### src/rtl/sng_pkg.sv
// -----------------------------------------------------------------------------
// sng_pkg
// Shared types and constant helpers for the stochastic number generator bank:
//   - state_e     : generator FSM states
//   - lfsr_taps   : maximal-length Galois tap masks for widths 4..16
//   - width_mask  : all-ones mask of a given width
//   - lfsr_seed   : per-channel LFSR seed derivation
//   - bitrev      : reverse the low `len` bits of a value
// -----------------------------------------------------------------------------
package sng_pkg;

  localparam int unsigned MAX_W = 16;

  typedef enum logic [1:0] {
    IDLE = 2'd0,
    GEN  = 2'd1,
    DONE = 2'd2
  } state_e;

  // Right-shifting Galois masks; bit k set means polynomial term x^(k+1).
  function automatic logic [MAX_W-1:0] lfsr_taps(input int unsigned width);
    case (width)
      4:       return 16'h000C;
      5:       return 16'h0014;
      6:       return 16'h0030;
      7:       return 16'h0060;
      8:       return 16'h00B8;
      9:       return 16'h0110;
      10:      return 16'h0240;
      11:      return 16'h0500;
      12:      return 16'h0E08;
      13:      return 16'h1C80;
      14:      return 16'h3802;
      15:      return 16'h6000;
      default: return 16'hB400;
    endcase
  endfunction

  function automatic logic [MAX_W-1:0] width_mask(input int unsigned width);
    return (width >= MAX_W) ? '1 : MAX_W'((32'd1 << width) - 32'd1);
  endfunction

  // An all-zero Galois LFSR never leaves zero, so a zero seed becomes 1.
  function automatic logic [MAX_W-1:0] lfsr_seed(input int unsigned     width,
                                                 input logic [MAX_W-1:0] base,
                                                 input int unsigned     ch);
    logic [31:0]      prod;
    logic [MAX_W-1:0] s;
    prod = ch * 32'h3B;
    s    = (base ^ prod[MAX_W-1:0]) & width_mask(width);
    return (s == '0) ? 16'h0001 : s;
  endfunction

  // Full 16-bit reversal, then shift so that only the low `len` bits of v
  // end up reversed in the low `len` bits of the result.
  function automatic logic [MAX_W-1:0] bitrev(input logic [MAX_W-1:0] v,
                                              input logic [4:0]       len);
    logic [MAX_W-1:0] r;
    for (int i = 0; i < MAX_W; i++) r[i] = v[MAX_W-1-i];
    return r >> (5'(MAX_W) - len);
  endfunction

endpackage

### src/rtl/sng_lfsr.sv
// -----------------------------------------------------------------------------
// sng_lfsr
// One right-shifting Galois LFSR.
//   clk_i   : clock (rising edge)
//   rst_ni  : asynchronous active-low reset, loads SEED
//   load_i  : reload SEED on the next edge (has priority over step_i)
//   step_i  : advance one position on the next edge
//   next_o  : value the register takes on the next edge (lets the parent
//             compute registered outputs from the upcoming state)
// -----------------------------------------------------------------------------
module sng_lfsr #(
  parameter int unsigned      WIDTH = 8,
  parameter logic [WIDTH-1:0] TAPS  = 8'hB8,
  parameter logic [WIDTH-1:0] SEED  = 8'h01
) (
  input  logic             clk_i,
  input  logic             rst_ni,
  input  logic             load_i,
  input  logic             step_i,
  output logic [WIDTH-1:0] next_o
);

  logic [WIDTH-1:0] state_q, state_d, stepped;

  always_comb begin
    stepped = state_q[0] ? ((state_q >> 1) ^ TAPS) : (state_q >> 1);
    // NOTE: default assignment first so every path drives state_d (no latch).
    state_d = state_q;
    if (load_i)      state_d = SEED;
    else if (step_i) state_d = stepped;
  end

  // NOTE: non-blocking in clocked blocks so all flops update from pre-edge values.
  always_ff @(posedge clk_i or negedge rst_ni) begin
    if (!rst_ni) state_q <= SEED;
    else         state_q <= state_d;
  end

  assign next_o = state_d;

endmodule

### src/rtl/sng_bank.sv
// -----------------------------------------------------------------------------
// sng_bank
// DIM-channel binary-to-stochastic converter. Operands are accepted on a
// valid/ready handshake; each channel then emits one registered bit per cycle
// for 2^L cycles, bit = (truncated operand > r), where r is a bit-reversed
// counter or the top L bits of a per-channel Galois LFSR.
//   i_clk_sng_bank / i_rst_n_sng_bank : clock, async active-low reset
//   i_x_bn            : DIM operands, NUM_BIT each (two's complement if bipolar)
//   i_valid_sng_bank  : operands valid     o_ready_sng_bank : can accept
//   i_len_log2        : L (0 or > NUM_BIT means NUM_BIT), sampled at accept
//   i_mode_rng        : 0 counter, 1 LFSR   i_bipolar : bipolar encoding
//   i_stop_sng_bank   : abort stream / block acceptance
//   o_isgen, o_last, o_sn_bit : stream valid, final bit, per-channel bits
// -----------------------------------------------------------------------------
module sng_bank
  import sng_pkg::*;
#(
  parameter int unsigned        NUM_BIT = 8,
  parameter int unsigned        DIM     = 4,
  parameter logic [MAX_W-1:0]   SEED    = 16'h005A,
  localparam int unsigned       LW      = $clog2(NUM_BIT + 1)
) (
  input  logic                          i_clk_sng_bank,
  input  logic                          i_rst_n_sng_bank,
  input  logic [DIM-1:0][NUM_BIT-1:0]   i_x_bn,
  input  logic                          i_valid_sng_bank,
  output logic                          o_ready_sng_bank,
  input  logic [LW-1:0]                 i_len_log2,
  input  logic                          i_mode_rng,
  input  logic                          i_bipolar,
  input  logic                          i_stop_sng_bank,
  output logic                          o_isgen,
  output logic                          o_last,
  output logic [DIM-1:0]                o_sn_bit
);

  localparam logic [MAX_W-1:0]   TAPS16 = lfsr_taps(NUM_BIT);
  localparam logic [NUM_BIT-1:0] TAPS   = TAPS16[NUM_BIT-1:0];
  localparam logic [NUM_BIT-1:0] HALF   = {1'b1, {(NUM_BIT-1){1'b0}}};
  localparam logic [NUM_BIT-1:0] ONE    = 1;

  state_e                      state_q;
  logic [DIM-1:0][NUM_BIT-1:0] xt_q, xt_d, xu;
  logic [4:0]                  len_q, len_d, len_in, shift_d;
  logic                        mode_q, mode_d;
  logic [NUM_BIT-1:0]          cnt_q, cnt_d, cnt_max_d;
  logic                        accept, advance, gen_d, last_d;
  logic [DIM-1:0]              bit_d;
  logic [DIM-1:0][NUM_BIT-1:0] lfsr_next;
  logic [MAX_W-1:0]            rev16;
  logic [DIM-1:0][MAX_W-1:0]   r16;

  // Stop blocks acceptance; a stop on the last GEN cycle has no effect
  // because that edge already ends the stream.
  assign accept  = i_valid_sng_bank & o_ready_sng_bank & ~i_stop_sng_bank;
  assign advance = (state_q == GEN) & ~o_last & ~i_stop_sng_bank;
  assign gen_d   = accept | advance;

  // Everything below is the value for the *next* cycle, so the output flops
  // can be loaded on the same edge that latches operands or advances state.
  always_comb begin
    len_in = 5'(i_len_log2);
    if (len_in == 5'd0 || len_in > 5'(NUM_BIT)) len_in = 5'(NUM_BIT);

    len_d     = accept ? len_in : len_q;
    mode_d    = accept ? i_mode_rng : mode_q;
    shift_d   = 5'(NUM_BIT) - len_d;
    cnt_d     = accept ? '0 : (advance ? cnt_q + ONE : cnt_q);
    cnt_max_d = {NUM_BIT{1'b1}} >> shift_d;
    last_d    = gen_d & (cnt_d == cnt_max_d);
    rev16     = bitrev(MAX_W'(cnt_d), len_d);

    for (int c = 0; c < DIM; c++) begin
      // Adding 2^(NUM_BIT-1) maps two's complement onto offset binary.
      xu[c]    = i_bipolar ? i_x_bn[c] + HALF : i_x_bn[c];
      xt_d[c]  = accept ? (xu[c] >> shift_d) : xt_q[c];
      r16[c]   = mode_d ? MAX_W'(lfsr_next[c] >> shift_d) : rev16;
      bit_d[c] = gen_d & (MAX_W'(xt_d[c]) > r16[c]);
    end
  end

  for (genvar c = 0; c < DIM; c++) begin : g_lfsr
    localparam logic [MAX_W-1:0] SEED16 = lfsr_seed(NUM_BIT, SEED, c);
    sng_lfsr #(
      .WIDTH (NUM_BIT),
      .TAPS  (TAPS),
      .SEED  (SEED16[NUM_BIT-1:0])
    ) u_lfsr (
      .clk_i  (i_clk_sng_bank),
      .rst_ni (i_rst_n_sng_bank),
      .load_i (accept),
      .step_i (advance),
      .next_o (lfsr_next[c])
    );
  end

  always_ff @(posedge i_clk_sng_bank or negedge i_rst_n_sng_bank) begin
    if (!i_rst_n_sng_bank) begin
      state_q          <= IDLE;
      o_ready_sng_bank <= 1'b1;
      o_isgen          <= 1'b0;
      o_last           <= 1'b0;
      o_sn_bit         <= '0;
      cnt_q            <= '0;
      xt_q             <= '0;
      len_q            <= 5'(NUM_BIT);
      mode_q           <= 1'b0;
    end else begin
      o_isgen  <= gen_d;
      o_last   <= last_d;
      o_sn_bit <= bit_d;
      cnt_q    <= cnt_d;
      xt_q     <= xt_d;
      len_q    <= len_d;
      mode_q   <= mode_d;
      case (state_q)
        IDLE, DONE: begin
          if (accept) begin
            state_q          <= GEN;
            o_ready_sng_bank <= 1'b0;
          end else begin
            state_q          <= IDLE;
            o_ready_sng_bank <= 1'b1;
          end
        end
        GEN: begin
          if (o_last || i_stop_sng_bank) begin
            state_q          <= DONE;
            o_ready_sng_bank <= 1'b1;
          end
        end
        default: begin
          state_q          <= IDLE;
          o_ready_sng_bank <= 1'b1;
        end
      endcase
    end
  end

endmodule

### config.mk
export PLATFORM = ihp-sg13g2
export DESIGN_NAME = sng_bank
export DESIGN_NICKNAME = d
export VERILOG_FILES = /design/src/rtl/sng_pkg.sv /design/src/rtl/sng_lfsr.sv /design/src/rtl/sng_bank.sv
export SDC_FILE = /design/constraint.sdc
export NUM_CORES = 1
export LEC_CHECK = 0
export CELL_PAD_IN_SITES_DETAIL_PLACEMENT = 1
export CELL_PAD_IN_SITES_GLOBAL_PLACEMENT = 1
export CORE_MARGIN = 17
export CORE_UTILIZATION = 35
export CTS_CLUSTER_SIZE = 6
export DETAILED_ROUTE_END_ITERATION = 10
export DONT_BUFFER_PORTS = 1
export PLACE_DENSITY_LB_ADDON = 0.1
export SETUP_SLACK_MARGIN = 0.5
export SLEW_MARGIN = 20
export SYNTH_ARGS = -nofsm -noshare
export SYNTH_HDL_FRONTEND = slang
export SYNTH_SLANG_ARGS = --single-unit
### constraint.sdc
create_clock -name i_clk_sng_bank -period 2.2 [get_ports i_clk_sng_bank]
set_input_delay 0.11 -clock i_clk_sng_bank [delete_from_list [all_inputs] [get_ports i_clk_sng_bank]]
set_output_delay 0.11 -clock i_clk_sng_bank [all_outputs]
set_load 0.02 [all_outputs]
Yosys cells after proc, flatten, opt, wreduce, memory -nomap -nowiden
Index checks and enable logic that the tools add are counted.
{"block": "totals", "ff_bits": 87, "latch_bits": 0, "mem_bits_rw": 0, "mem_bits_ro": 0, "output_inout_bits": 7, "wordCells": 98, "memories": 0}
{"block": "op_classes", "addsub": 7, "n_mul": 0, "n_div": 0, "magnitude_cmp": 5, "n_eq_ne": 4, "shifts": 10, "n_mux": 35, "n_bitwise": 16, "n_reduce_logical": 5}
{"cell": "two-way mux 8 bit", "n": 22}
{"cell": "greater-than comparator 8 x 16 -> 1 bit", "n": 4}
{"cell": "two-way mux 16 bit", "n": 4}
{"cell": "right shift 8 x 5 -> 16 bit", "n": 4}
{"cell": "adder 8 bit (second input constant)", "n": 4}
{"cell": "right shift 8 x 5 -> 8 bit", "n": 4}
{"cell": "NOT 3 -> 4 bit", "n": 4}
{"cell": "right shift 16 x 5 -> 16 bit", "n": 1}
{"cell": "bitwise AND 1 bit", "n": 9}
{"cell": "adder 8 x 1 -> 8 bit (second input constant)", "n": 1}
{"cell": "equality test 8 bit", "n": 1}
{"cell": "right shift 8 x 5 -> 8 bit (first input constant)", "n": 1}
{"cell": "two-way mux 5 bit", "n": 1}
{"cell": "subtractor 4 x 5 -> 5 bit (first input constant)", "n": 1}
{"cell": "subtractor 5 bit (first input constant)", "n": 1}
{"cell": "greater-than comparator 4 bit (second input constant)", "n": 1}
{"cell": "logical NOT 4 bit", "n": 1}
{"cell": "two-way mux 1 bit", "n": 4}
{"cell": "two-way mux 4 bit", "n": 1}
{"cell": "one-hot mux 2 bit (2 select lines)", "n": 1}
{"cell": "equality test 2 x 1 -> 1 bit (second input constant)", "n": 1}
{"cell": "equality test 2 bit (second input constant)", "n": 1}
{"cell": "logical NOT 2 bit", "n": 1}
{"cell": "logical OR 1 bit", "n": 2}
{"cell": "other kinds (6)", "n": 7}

Longest topological paths before layout
Gate-level depths: netlist of the first run.
{"block": "logic_depth", "depth_word": 9, "ltp_mapped": 16, "depth_no_buf": 12}

Cells and area by module
A second synthesis of the first run with hierarchy kept.
{"block": "hier_totals", "cells_unflattened": 1066, "hier_area_um2": 15199.7}
{"module": "sng_bank", "instances": 1, "cells_each": 906, "area_per_inst_um2": 12356.5, "seq_area_each_um2": 2694.4}
{"module": "sng_lfsr at g_lfsr[3].u_lfsr", "instances": 1, "cells_each": 39, "area_per_inst_um2": 738.5, "seq_area_each_um2": 391.9}
{"module": "sng_lfsr at g_lfsr[0].u_lfsr", "instances": 1, "cells_each": 41, "area_per_inst_um2": 716.7, "seq_area_each_um2": 391.9}
{"module": "sng_lfsr at g_lfsr[1].u_lfsr", "instances": 1, "cells_each": 40, "area_per_inst_um2": 698.5, "seq_area_each_um2": 391.9}
{"module": "sng_lfsr at g_lfsr[2].u_lfsr", "instances": 1, "cells_each": 40, "area_per_inst_um2": 689.5, "seq_area_each_um2": 391.9}

Worst setup path after synthesis of the first run
No wires, ideal clock.
{"block": "synth_timing", "kind": "reg2reg", "from": "register o_last", "to": "register o_sn_bit[0]", "setup_ns": 0.127, "t_arrival_ns": 1.822, "slack_ns": 0.251, "path_stages_with_launch": 15, "path_buffers": 3, "synth_period_minus_slack_ns": 1.949, "path_cell_list": "dfrbpq_1 -> or2_1 -> buf_2 -> buf_1 -> buf_1 -> o21ai_1 -> a221oi_1 -> a221oi_1 -> or2_1 -> nand3_1 -> xor2_1 -> and2_1 -> nand4_1 -> or4_1 -> o21ai_1"}
{"block": "synth_via", "elab_chain_cells": 9, "word_cells_on_any_way": 13}
{"item": "start: declaration", "line_no": "sng_bank.sv:33", "source": "output logic o_last,"}
{"item": "start signal: assignment", "line_no": "sng_bank.sv:110", "source": "o_last <= last_d;"}
{"item": "NOT 1 bit (*)", "line_no": "sng_bank.sv:56", "source": "assign advance = (state_q == GEN) & ~o_last & ~i_stop_sng_bank;"}
{"item": "bitwise AND 1 bit (*) (2 in series)", "line_no": "sng_bank.sv:56"}
{"item": "two-way mux 8 bit (on tied branches)", "line_no": "sng_bank.sv:68, sng_lfsr.sv:30"}
{"item": "two-way mux 8 bit (on tied branches)", "line_no": "sng_bank.sv:68, sng_lfsr.sv:29"}
{"item": "right shift 16 x 5 -> 16 bit or right shift 8 x 5 -> 16 bit (tied branches)", "line_no": "sng_pkg.sv:60, sng_bank.sv:77"}
{"item": "two-way mux 16 bit", "line_no": "sng_bank.sv:77", "source": "r16[c] = mode_d ? MAX_W'(lfsr_next[c] >> shift_d) : rev16;"}
{"item": "greater-than comparator 8 x 16 -> 1 bit", "line_no": "sng_bank.sv:78", "source": "bit_d[c] = gen_d & (MAX_W'(xt_d[c]) > r16[c]);"}
{"item": "bitwise AND 1 bit (*)", "line_no": "sng_bank.sv:78"}
{"item": "net bit_d[0]", "line_no": "sng_bank.sv:48", "source": "logic [DIM-1:0] bit_d;"}
{"item": "end signal: assignment", "line_no": "sng_bank.sv:111", "source": "o_sn_bit <= bit_d;"}
{"item": "end: declaration", "line_no": "sng_bank.sv:34", "source": "output logic [DIM-1:0] o_sn_bit"}
The timed path passes the listed nets; every way through them passes the cells marked *.
A chain may end at the register's enable or synchronous reset.

Final worst setup path of the first run
{"block": "layout_timing", "from": "register state_q[0]", "to": "register o_sn_bit[3]"}
{"block": "layout_via", "elab_chain_cells": 9, "word_cells_on_any_way": 13}
{"item": "start: declaration", "line_no": "sng_bank.sv:42", "source": "state_e state_q;"}
{"item": "start signal: assignment", "line_no": "sng_bank.sv:99", "source": "state_q <= IDLE;"}
{"item": "start signal: assignment", "line_no": "sng_bank.sv:119", "source": "state_q <= GEN;"}
{"item": "start signal: assignment", "line_no": "sng_bank.sv:122", "source": "state_q <= IDLE;"}
{"item": "equality test 2 x 1 -> 1 bit (*)", "line_no": "sng_bank.sv:56"}
{"item": "bitwise AND 1 bit (*) (2 in series)", "line_no": "sng_bank.sv:56"}
{"item": "two-way mux 8 bit (on tied branches)", "line_no": "sng_bank.sv:68, sng_lfsr.sv:30"}
{"item": "two-way mux 8 bit (on tied branches)", "line_no": "sng_bank.sv:68, sng_lfsr.sv:29"}
{"item": "right shift 16 x 5 -> 16 bit or right shift 8 x 5 -> 16 bit (tied branches)", "line_no": "sng_pkg.sv:60, sng_bank.sv:77"}
{"item": "two-way mux 16 bit", "line_no": "sng_bank.sv:77"}
{"item": "greater-than comparator 8 x 16 -> 1 bit", "line_no": "sng_bank.sv:78"}
{"item": "bitwise AND 1 bit (*)", "line_no": "sng_bank.sv:78"}
{"item": "net bit_d[3]", "line_no": "sng_bank.sv:48"}
Marks and branches as above.

==> flow_summary.ini, run 1 <==
[grt]
grt_pass1_vias = 10500
grt_max_degree = 45
grt_remaining_overflow = 0
grt_usage_pct = 12.9
grt_pass1_wl_um = 82700
antenna_found_initial = 0

[worst_setup_path]
path_class = flip-flop to flip-flop
path_max_fanout = 6
path_cells = nor2b_2 -> buf_8 -> buf_2 -> nand4_1 -> buf_2 -> nand2_1 -> a221oi_1 -> buf_2 -> a21o_1 -> buf_1 -> mux2_1 -> a221oi_1 -> buf_2 -> nor2_1 -> o21ai_1 -> nor3_2 -> nor4_2
arrival_ns = 2.46
crit_required_ns = 2.37
critPathSlowestCell = a221oi_1
r2r_cells = 17
cpPeakStageDelay_ns = 0.33
cp-end-kind = flip-flop
start_kind = flip-flop
cpMostUsedCell = buf_2

[place]
io_buffer_count = 0
hpwl_um = 44200
place.gp.congestion = 0.534
dp_slack_ns = -0.140

[sta]
relSlewSlack_pct = 84.3
setup_viol = 4
rsz0062_at_grt = true
drv_fanout = 1
clock_skew_ns = 0.00348
setup_tns_ns = -0.213
worst_hold_slack_ns = -0.0697
setup_slack_ns = -0.0892
fin_crit_ns = 2.29
maxSlewViolCount = 0
report.final.hold_viol_count = 41
fmax_mhz = 437
finalCritPeriodShare_pct = 104
tightestPinTransition_ns = 0.394

[die]
start_util_pct = 35.6
taps = 0
die_area_sq_um = 58100
rows = 54
die_x_um = 241
core_area_sq_um = 42100
pin_count = 49
die_y_um = 241

[final_layout]
fillers = 3082
layout-drive-gt1-share_pct = 17.9
final_util_pct = 47.3
fin_nets = 1576
area_growth_pct = 32.7
diodes = 0

[route]
drt-total-wl_um = 57500
vias = 10400
vias_per_cell = 6.77
drcViolationCount = 0
firstDrtPassIters = 4
drt_iter0_drc = 781
ant_nets = 0
wl_per_cell_um = 37.3

[synthesis]
synth_top_area_share_pct = 28.4
synth.distinct_cells = 37
synth.avg_cell_area_sq_um = 13.2
synth_warnings = 1
synth_flop_cell = dfrbpq_1
ys_ff_latch = 87
synthTopCellsByArea = dfrbpq_1, o21ai_1, a21oi_1, a221oi_1, nand3_1
netlist_area_sq_um = 15000
yosysSeqAreaShare_pct = 28.4
syn_nets = 1183
synth_cells = 1141
yosysTopAreaCell = dfrbpq_1

[clock_tree]
path_clk_slew_ns = 0.03
numCtsBuffers = 17
tritoncts = done
htree_levels = 4
cts.sinks = 87
root_buffer = buf_8
clock_latency_ns = 0.30
clk_path_buf_depth = 2

[run_status]
status = finished, violations left
violations = hold timing, fanout limit, setup timing

[job]
cap_violations = 0

[power]
ir_drop_mv = 5.57
p_leak_nw = 1370
powerDensity_nw_per_um2 = 404

[min_path]
hold_class = primary input to asynchronous set/reset pin
-- layout make-up --
| cell class | count | area [sq um] | area share, % |
|---|---|---|---|
| Sequential cell | 87 | 4270 | 21.5 |
| Clock inverter | 9 | 49.0 | 0.246 |
| Inverter | 66 | 383 | 1.92 |
| Timing Repair Buffer | 485 | 4860 | 24.4 |
| Clock buffer | 17 | 749 | 3.76 |
| Multi-Input combinational cell | 877 | 9600 | 48.2 |
-- Yosys cell counts (all sizes together), types with 18 or more instances --
cell / count
nand2b: 30
nor2b: 18
nand2: 86
a21o: 39
xnor2: 33
a22oi: 42
dfrbpq: 87
nand4: 25
nor3: 30
a21oi: 96
nor4: 26
buf: 111
nand3: 69
a221oi: 52
nor2: 76
mux2: 30
and2: 31
inv: 66
o21ai: 117
-- where the power goes --
part,switching (W),internal [W]
registers,0.000155,0.00264
logic,0.00193,0.00163
clock network,0.000596,0.00110
total,0.00268,0.00537
-- sequential cells by signal, summed over array words and instances (netlist names) --
name,count
g_lfsr.u_lfsr.state_q,32
xt_q,32
cnt_q,8
len_q,5
o_sn_bit,4
state_q,2
mode_q,1
o_isgen,1
o_last,1
o_ready_sng_bank,1
-- placed cells by master (no fill, tap or decap), drive strengths merged, types with 7 or more instances in the layout --
cell	n
buf	499
o21ai	117
a21oi	96
dfrbpq	87
nand2	86
nor2	76
inv	75
nand3	69
a221oi	52
a22oi	42
a21o	39
xnor2	33
and2	31
nand2b	30
mux2	30
nor3	30
nor4	26
nand4	25
nor2b	18
or2	15
xor2	13
and3	12
mux4	11
and4	10
nand3b	7
-- routing by layer --
layer | share of wire (%) | wire length (um) | vias to the layer above | global-route usage [%]
Metal3 | 45 | 25800 | 410 | 21.1
Metal4 | 6.3 | 3650 | 7 | 1.18
Metal2 | 49 | 28000 | 5042 | 30.3
Metal1 | - | - | 4979 | -
Metal5 | 0.099 | 57 | - | 0
-- path summary, 6_finish.rpt --
path / to / startpoint / slack [ns]
setup / recovery: o_sn_bit[3] / state_q[0] / -0.09
hold / removal: g_lfsr[2].u_lfsr.state_q[3] / i_rst_n_sng_bank / -0.07
setup reg to reg: o_sn_bit[3] / state_q[0] / -0.09
hold reg to reg: xt_q[23] / xt_q[23] / 0.33
max in group asynchronous: xt_q[12] / i_rst_n_sng_bank / 0.96
min in group i_clk_sng_bank: xt_q[26] / i_x_bn[28] / 0.06
-- critical path, delay by kind of cell, from the launching register on --
family | cells | cell delay (ns)
buffers and inverters | 6 | 0.68
flip-flops | 1 | 0.19
AND/OR/NAND/NOR | 6 | 0.49
AO/OA/AOI/OAI | 4 | 0.64
multiplexers | 1 | 0.14
-- repair_timing --
action	CTS	global route
cloned	0	0
resized for setup	69	93
hold endpoints to repair	42	0
setup buffers	68	41
hold buffers	3	0
setup endpoints to repair	23	31
pin swaps	54	53
-- kinds of logic after synthesis --
group	Yosys count	share of synthesized area [%]
DFF	87	28.4
and+or+nand+nor	444	27.0
xor gates and xnor gates	46	4.45
AOI/OAI and AO/OA	346	24.3
muxes	41	6.42
buffers and inverters	177	9.39
-- stage by stage --
step | cells | power (W) | cell area, sq um | hold WS [ns]
floorplan | 1141 | 0.00459 | 15100 | 0.207
global placement | 1397 | 0.00578 | 17200 | 0.248
detailed placement | 1397 | 0.00581 | 17200 | 0.253
CTS | 1494 | 0.00775 | 19000 | 0.00557
global route | 1541 | 0.00845 | 19900 | 0.0271
finish | 1541 | 0.00805 | 19900 | -0.0697
No activity file was read; power rests on OpenSTA's default activity.
==> run 2: changes to the inputs <==
--- a/config.mk
+++ b/config.mk
@@ -17,4 +17,5 @@
 export SLEW_MARGIN = 20
 export SYNTH_ARGS = -nofsm -noshare
 export SYNTH_HDL_FRONTEND = slang
+export SYNTH_HIERARCHICAL = 1
 export SYNTH_SLANG_ARGS = --single-unit
==> run 2 against run 1 <==
Net effect: the flow still finishes with violations (hold timing, fanout limit, setup timing); final cell count fell by 3.9%; cell area rose by 0.10%; non-clock buffer count shrank 14; core utilization decreased by 0.28 points; sequential power decreased by 1%; sequential share of layout area is essentially flat; power down 0.19%; first-iteration DRC count shrank 35%; area after synthesis increased by 1.2%; hold slack improved by 0.0038 ns; setup slack got worse by 0.079 ns; critical path type unchanged.
==> flow_summary.ini, run 2 <==
[sta]
clock_skew_ns = 0.00532
drv_fanout = 1
setup_viol = 4
fin_crit_ns = 2.37
finalCritPeriodShare_pct = 108
relSlewSlack_pct = 87.6
fmax_mhz = 422
report.final.hold_viol_count = 31
rsz0062_at_grt = true
worst_hold_slack_ns = -0.0659
tightestPinTransition_ns = 0.311
setup_slack_ns = -0.168
maxSlewViolCount = 0

[clock_tree]
numCtsBuffers = 17
htree_levels = 4
tritoncts = done
root_buffer = buf_8
path_clk_slew_ns = 0.03
clk_path_buf_depth = 2
cts.sinks = 87
clock_latency_ns = 0.31

[die]
taps = 0
die_y_um = 242
pin_count = 49
rows = 54
start_util_pct = 35.8
die_area_sq_um = 58800
die_x_um = 242
core_area_sq_um = 42400

[final_layout]
reg.largest.list = g_lfsr.u_lfsr/state_q (32), xt_q (32), cnt_q (8)
diodes = 0
final_util_pct = 47.0
mostFrequentLayoutCells = buf_1, o21ai_1, buf_2
layout-drive-gt1-share_pct = 20.8
fin_nets = 1510
area_growth_pct = 31.2
final_common_cell = buf_1

[run_status]
status = finished, violations left
violations = hold timing, fanout limit, setup timing

[synthesis]
yosysTopAreaCell = dfrbpq_1
syn_nets = 1108
synth.avg_cell_area_sq_um = 14.3
synth_cells = 1066
synthTopCellsByCount = o21ai_1, nand2_1, dfrbpq_1, a21oi_1, nor2_1
netlist_area_sq_um = 15200
synth_xor_area_share_pct = 4.11
synthTopCellsByArea = dfrbpq_1, o21ai_1, mux4_1, mux2_1, a21oi_1
synth_comb_area_leader = simple AND/OR/NAND/NOR gates
yosys.area_share.simple_pct = 26.2
yosysSeqAreaShare_pct = 28.0
synth_top_area_share_pct = 28.0
synth_mux_area_share_pct = 10.9
synth_compound_area_share_pct = 20.2
synth.most_common_cell = o21ai_1
synth.distinct_cells = 44
synth_flop_cell = dfrbpq_1
synth_warnings = 7
ys_ff_latch = 87

[place]
io_buffer_count = 0
place.gp.congestion = 0.538
hpwl_um = 38500

[power]
powerDensity_nw_per_um2 = 403
p_total_w = 0.00804
ir_drop_mv = 30.1
p_leak_nw = 1400

[route]
wl_per_cell_um = 33.7
drt_iter0_drc = 509
vias_per_cell = 6.34
ant_nets = 0
firstDrtPassIters = 5
metal3_length_um = 25000
wl_metal4_um = 1330
wl_metal2_um = 23400
drcViolationCount = 0
drt-total-wl_um = 49900
vias = 9396

[worst_setup_path]
critPathSlowestCell = nor4_2
path_class = flip-flop to flip-flop
arrival_ns = 2.55
start_kind = flip-flop
cp-end-kind = flip-flop
path_cells = or2_2 -> nor4_2 -> buf_1 -> buf_8 -> a21oi_2 -> o21ai_1 -> a221oi_1 -> buf_2 -> buf_1 -> or2_2 -> and3_1 -> nor4_2 -> a221oi_1 -> o21ai_1 -> a21o_1 -> a21oi_2
reg2reg_slack_ns = -0.17
path_max_fanout = 7
crit_required_ns = 2.39
crit_buf_inv = 4
crit_family = compound AO/OA/AOI/OAI gates
cpPeakStageDelay_ns = 0.23

[grt]
grt_remaining_overflow = 0
grt_max_degree = 37
grt_usage_pct = 11.2
antenna_found_initial = 0
grt_pass1_wl_um = 73400
grt_pass1_vias = 9978

[min_path]
hold_class = primary input to asynchronous set/reset pin

[job]
cap_violations = 0
## run 2: cell types whose count changed in the layout (fill, tap and decap cells not counted), sizes merged, moves of 8 or more
cell    delta
nand3     -28
a221oi    -19
nor2b     +14
mux2      +13
mux4      +12
nand4     -12
o21ai     -12
a21oi     -11
buf        -9
nand2b     +8
## run 2: kinds of logic after synthesis
logic type	Yosys count
AND/OR/NAND/NOR	430
multiplexers	66
AO/OA/AOI/OAI	291
flip-flops	87
buffers and inverters	149
XOR/XNOR	43
## run 2: cell type report
cell class	count	area (sq um)
Fill cell	3049	22500
Multi-Input combinational cell	830	9610
Timing Repair Buffer	471	4810
Sequential cell	87	4270
Clock buffer	23	793
Inverter	61	403
Clock inverter	9	49.0
## run 2: where the power goes
group | switching, W | internal [W] | total, W
clock network | 0.000589 | 0.00113 | 0.00172
registers | 0.000126 | 0.00263 | 0.00275
logic | 0.00185 | 0.00171 | 0.00356
## run 2: worst reg2reg max path, stage delays in order, from the launching register on
cell and delay, ns:
dfrbpq_2 0.18, or2_2 0.21, nor4_2 0.23, buf_1 0.14
buf_8 0.08, a21oi_2 0.03, o21ai_1 0.20, a221oi_1 0.14
buf_2 0.14, buf_1 0.08, or2_2 0.14, and3_1 0.11
nor4_2 0.11, a221oi_1 0.12, o21ai_1 0.14, a21o_1 0.14
a21oi_2 0.05
## run 2: timing repair
item,CTS,global route
setup endpoints to repair,23,24
setup buffers,54,42
hold buffers,4,0
endpoints found under the hold margin,36,0
pin swaps,56,49
resized for setup,54,90
## run 2: worst paths after layout
path | start | endpoint | cells past startpoint
max | o_last | o_sn_bit[2] | 16
min | i_rst_n_sng_bank | len_q[1] | 0
max reg2reg | o_last | o_sn_bit[2] | 16
min reg2reg | state_q[0] | state_q[1] | 2
max in group asynchronous | i_rst_n_sng_bank | o_last | 4
min in group i_clk_sng_bank | i_stop_sng_bank | state_q[1] | 4
## run 2: per-layer routing
| metal | share of wire [%] | track usage [%] |
|---|---|---|
| Metal2 | 47 | 24.5 |
| Metal3 | 50 | 20.2 |
| Metal4 | 2.7 | 0.282 |
| Metal5 | 0.35 | 0.148 |
## run 2: through the flow
stage               cell area (sq um)  cells  TNS (ns)  hold WS [ns]  setup slack (ns)
finish                          19900   1481    -0.495       -0.0659            -0.168
global route                    19900   1481    -0.981        0.0438            -0.276
CTS                             18900   1430    -0.181       0.00304           -0.0724
detailed placement              17300   1340    -0.604         0.241            -0.193
global placement                17300   1340    -0.461         0.241            -0.155
floorplan                       15400   1066         0         0.207             0.189
==> run 3: changes to the inputs <==
--- a/config.mk
+++ b/config.mk
@@ -8,7 +8,7 @@
 export CELL_PAD_IN_SITES_DETAIL_PLACEMENT = 1
 export CELL_PAD_IN_SITES_GLOBAL_PLACEMENT = 1
 export CORE_MARGIN = 17
-export CORE_UTILIZATION = 35
+export CORE_UTILIZATION = 52
 export CTS_CLUSTER_SIZE = 6
 export DETAILED_ROUTE_END_ITERATION = 10
 export DONT_BUFFER_PORTS = 1
==> run 3 against run 2 <==
Net effect: the run ends with fanout limit, setup timing unresolved; global-route usage grew 4.1 points; combinational power shrank 5%; clock power is essentially flat; hold slack gained 0.16 ns; sequential power is essentially flat; critical path type unchanged; largest cell class unchanged; highest routed layer unchanged.
==> flow_summary.ini, run 3 (synthesis results as in run 2) <==
[final_layout]
fin_nets = 1407
layout-drive-gt1-share_pct = 18.2
final_common_cell = buf_1
diodes = 0
area_growth_pct = 21.6
mostFrequentLayoutCells = buf_1, o21ai_1, nand2_1
reg.largest.list = g_lfsr.u_lfsr/state_q (32), xt_q (32), cnt_q (8)
design_area_sq_um = 18500

[power]
p_sw_share_pct = 33.5
ir_drop_mv = 5.07
switchingPower_w = 0.00264
clock_power_share_pct = 21.8
p_seq_share_pct = 35.3
p_comb_share_pct = 42.9
p_leak_nw = 577
p_int_w = 0.00523
powerDensity_nw_per_um2 = 426

[die]
die_area_sq_um = 42000
core_area_sq_um = 28300
start_util_pct = 53.6
die_y_um = 205
pin_count = 49
rows = 44
taps = 0
die_x_um = 205

[worst_setup_path]
crit_buf_inv = 2
path_class = flip-flop to flip-flop
crit_family = simple AND/OR/NAND/NOR gates
path_cells = or2_2 -> nor4_2 -> xnor2_1 -> a221oi_1 -> buf_1 -> o21ai_1 -> buf_2 -> nand3_1 -> nand2b_1 -> nand4_1 -> or2_2 -> o21ai_1 -> a21o_1 -> a21oi_1
critPathSlowestCell = a221oi_1
path_max_fanout = 6
cpPeakStageDelay_ns = 0.39
arrival_ns = 2.62
crit_required_ns = 2.38
start_kind = flip-flop
cp-end-kind = flip-flop

[run_status]
violations = fanout limit, setup timing
status = finished, violations left

[sta]
setup_viol = 5
relSlewSlack_pct = 84.2
fin_crit_ns = 2.44
clock_skew_ns = 0.00739
report.final.hold_viol_count = 0
setup_slack_ns = -0.241
rsz0062_at_grt = true
finalCritPeriodShare_pct = 111
drv_fanout = 1
fmax_mhz = 410
maxSlewViolCount = 0
tightestPinTransition_ns = 0.396

[clock_tree]
clock_latency_ns = 0.31
path_clk_slew_ns = 0.03
tritoncts = done
htree_levels = 4
clk_path_buf_depth = 2
numCtsBuffers = 17
root_buffer = buf_8
cts.sinks = 87

[grt]
grt_usage_pct = 15.3
grt_max_degree = 52
grt_pass1_vias = 9607
grt_pass1_wl_um = 71800
antenna_found_initial = 0
grt_remaining_overflow = 0

[route]
drcViolationCount = 0
wl_per_cell_um = 38.3
firstDrtPassIters = 5
vias = 10300
drt-total-wl_um = 52700
vias_per_cell = 7.45
drt_iter0_drc = 1142
ant_nets = 0

[place]
io_buffer_count = 0
hpwl_um = 36100
placed_cell_area_sq_um = 16300
dp_slack_ns = -0.174
place.gp.congestion = 0.596

[job]
cap_violations = 0

[min_path]
hold_class = primary input to flip-flop
[run 3: changes by cell type in the layout (fill, tap and decap cells not counted), sizes merged]
| cell | before | now |
|---|---|---|
| dlygate4sd3 | 4 | 5 |
| buf | 490 | 385 |
[run 3: what timing repair did]
action	CTS	global route
gates resized for setup	58	60
hold buffers	5	0
endpoints found under the setup margin	20	26
endpoints found under the hold margin	51	0
pin swaps	47	42
setup buffers	48	31
[run 3: per-layer routing]
layer	routed length (um)	part of all wire, %	vias to the layer above	global-route usage [%]
Metal1	-	-	4491	-
Metal2	23100	44	4938	35.5
Metal3	24000	46	782	26.0
Metal4	5100	9.7	50	0.465
Metal5	446	0.85	-	0.0667
[run 3: cell type report]
type	count	area, sq um
clock inverters	9	49.0
repair buffers	368	3410
multi-input cells	830	9570
inverters	61	381
flip-flops and latches	87	4280
clock buffers	22	786
fillers	1982	9860
[run 3: power groups by stage]
stage | logic (W) | registers, W | clock network [W]
final | 0.00337 | 0.00278 | 0.00172
after global routing | 0.00356 | 0.00280 | 0.00179
after CTS | 0.00297 | 0.00278 | 0.00173
after detailed placement | 0.00281 | 0.00278 | 0
after global placement | 0.00275 | 0.00278 | 0
after floorplan | 0.00201 | 0.00274 | 0
[run 3: final timing paths]
kind / start / end / slack, ns / cells after the start
hold / removal: i_mode_rng / mode_q / 0.1 / 3
min in group asynchronous: i_rst_n_sng_bank / len_q[3] / 0.43 / 1
max in group asynchronous: i_rst_n_sng_bank / mode_q / 1.22 / 3
setup / recovery: o_last / o_sn_bit[2] / -0.24 / 14
setup reg to reg: o_last / o_sn_bit[2] / -0.24 / 14
hold reg to reg: g_lfsr[2].u_lfsr/state_q[5] / g_lfsr[2].u_lfsr/state_q[5] / 0.31 / 2
[run 3: per-stage QoR]
stage | power [W] | hold slack [ns] | util, % | instances | setup TNS [ns]
after floorplan | 0.00475 | 0.207 | - | 1066 | 0
after global placement | 0.00552 | 0.239 | 57.5 | 1249 | -0.431
after detailed placement | 0.00559 | 0.238 | 57.5 | 1249 | -0.654
after CTS | 0.00748 | 0.0475 | 62.8 | 1333 | 0
after global routing | 0.00816 | 0.116 | 65.2 | 1377 | -1.61
final | 0.00787 | 0.0955 | 65.2 | 1377 | -0.977
[run 3: worst register-to-register path, stage by stage, from the launching register on]
cell and delay, ns:
dfrbpq_2 0.19, or2_2 0.19, nor4_2 0.24, xnor2_1 0.18
a221oi_1 0.39, buf_1 0.16, o21ai_1 0.06, buf_2 0.11
nand3_1 0.05, nand2b_1 0.09, nand4_1 0.12, or2_2 0.16
o21ai_1 0.16, a21o_1 0.15, a21oi_1 0.06
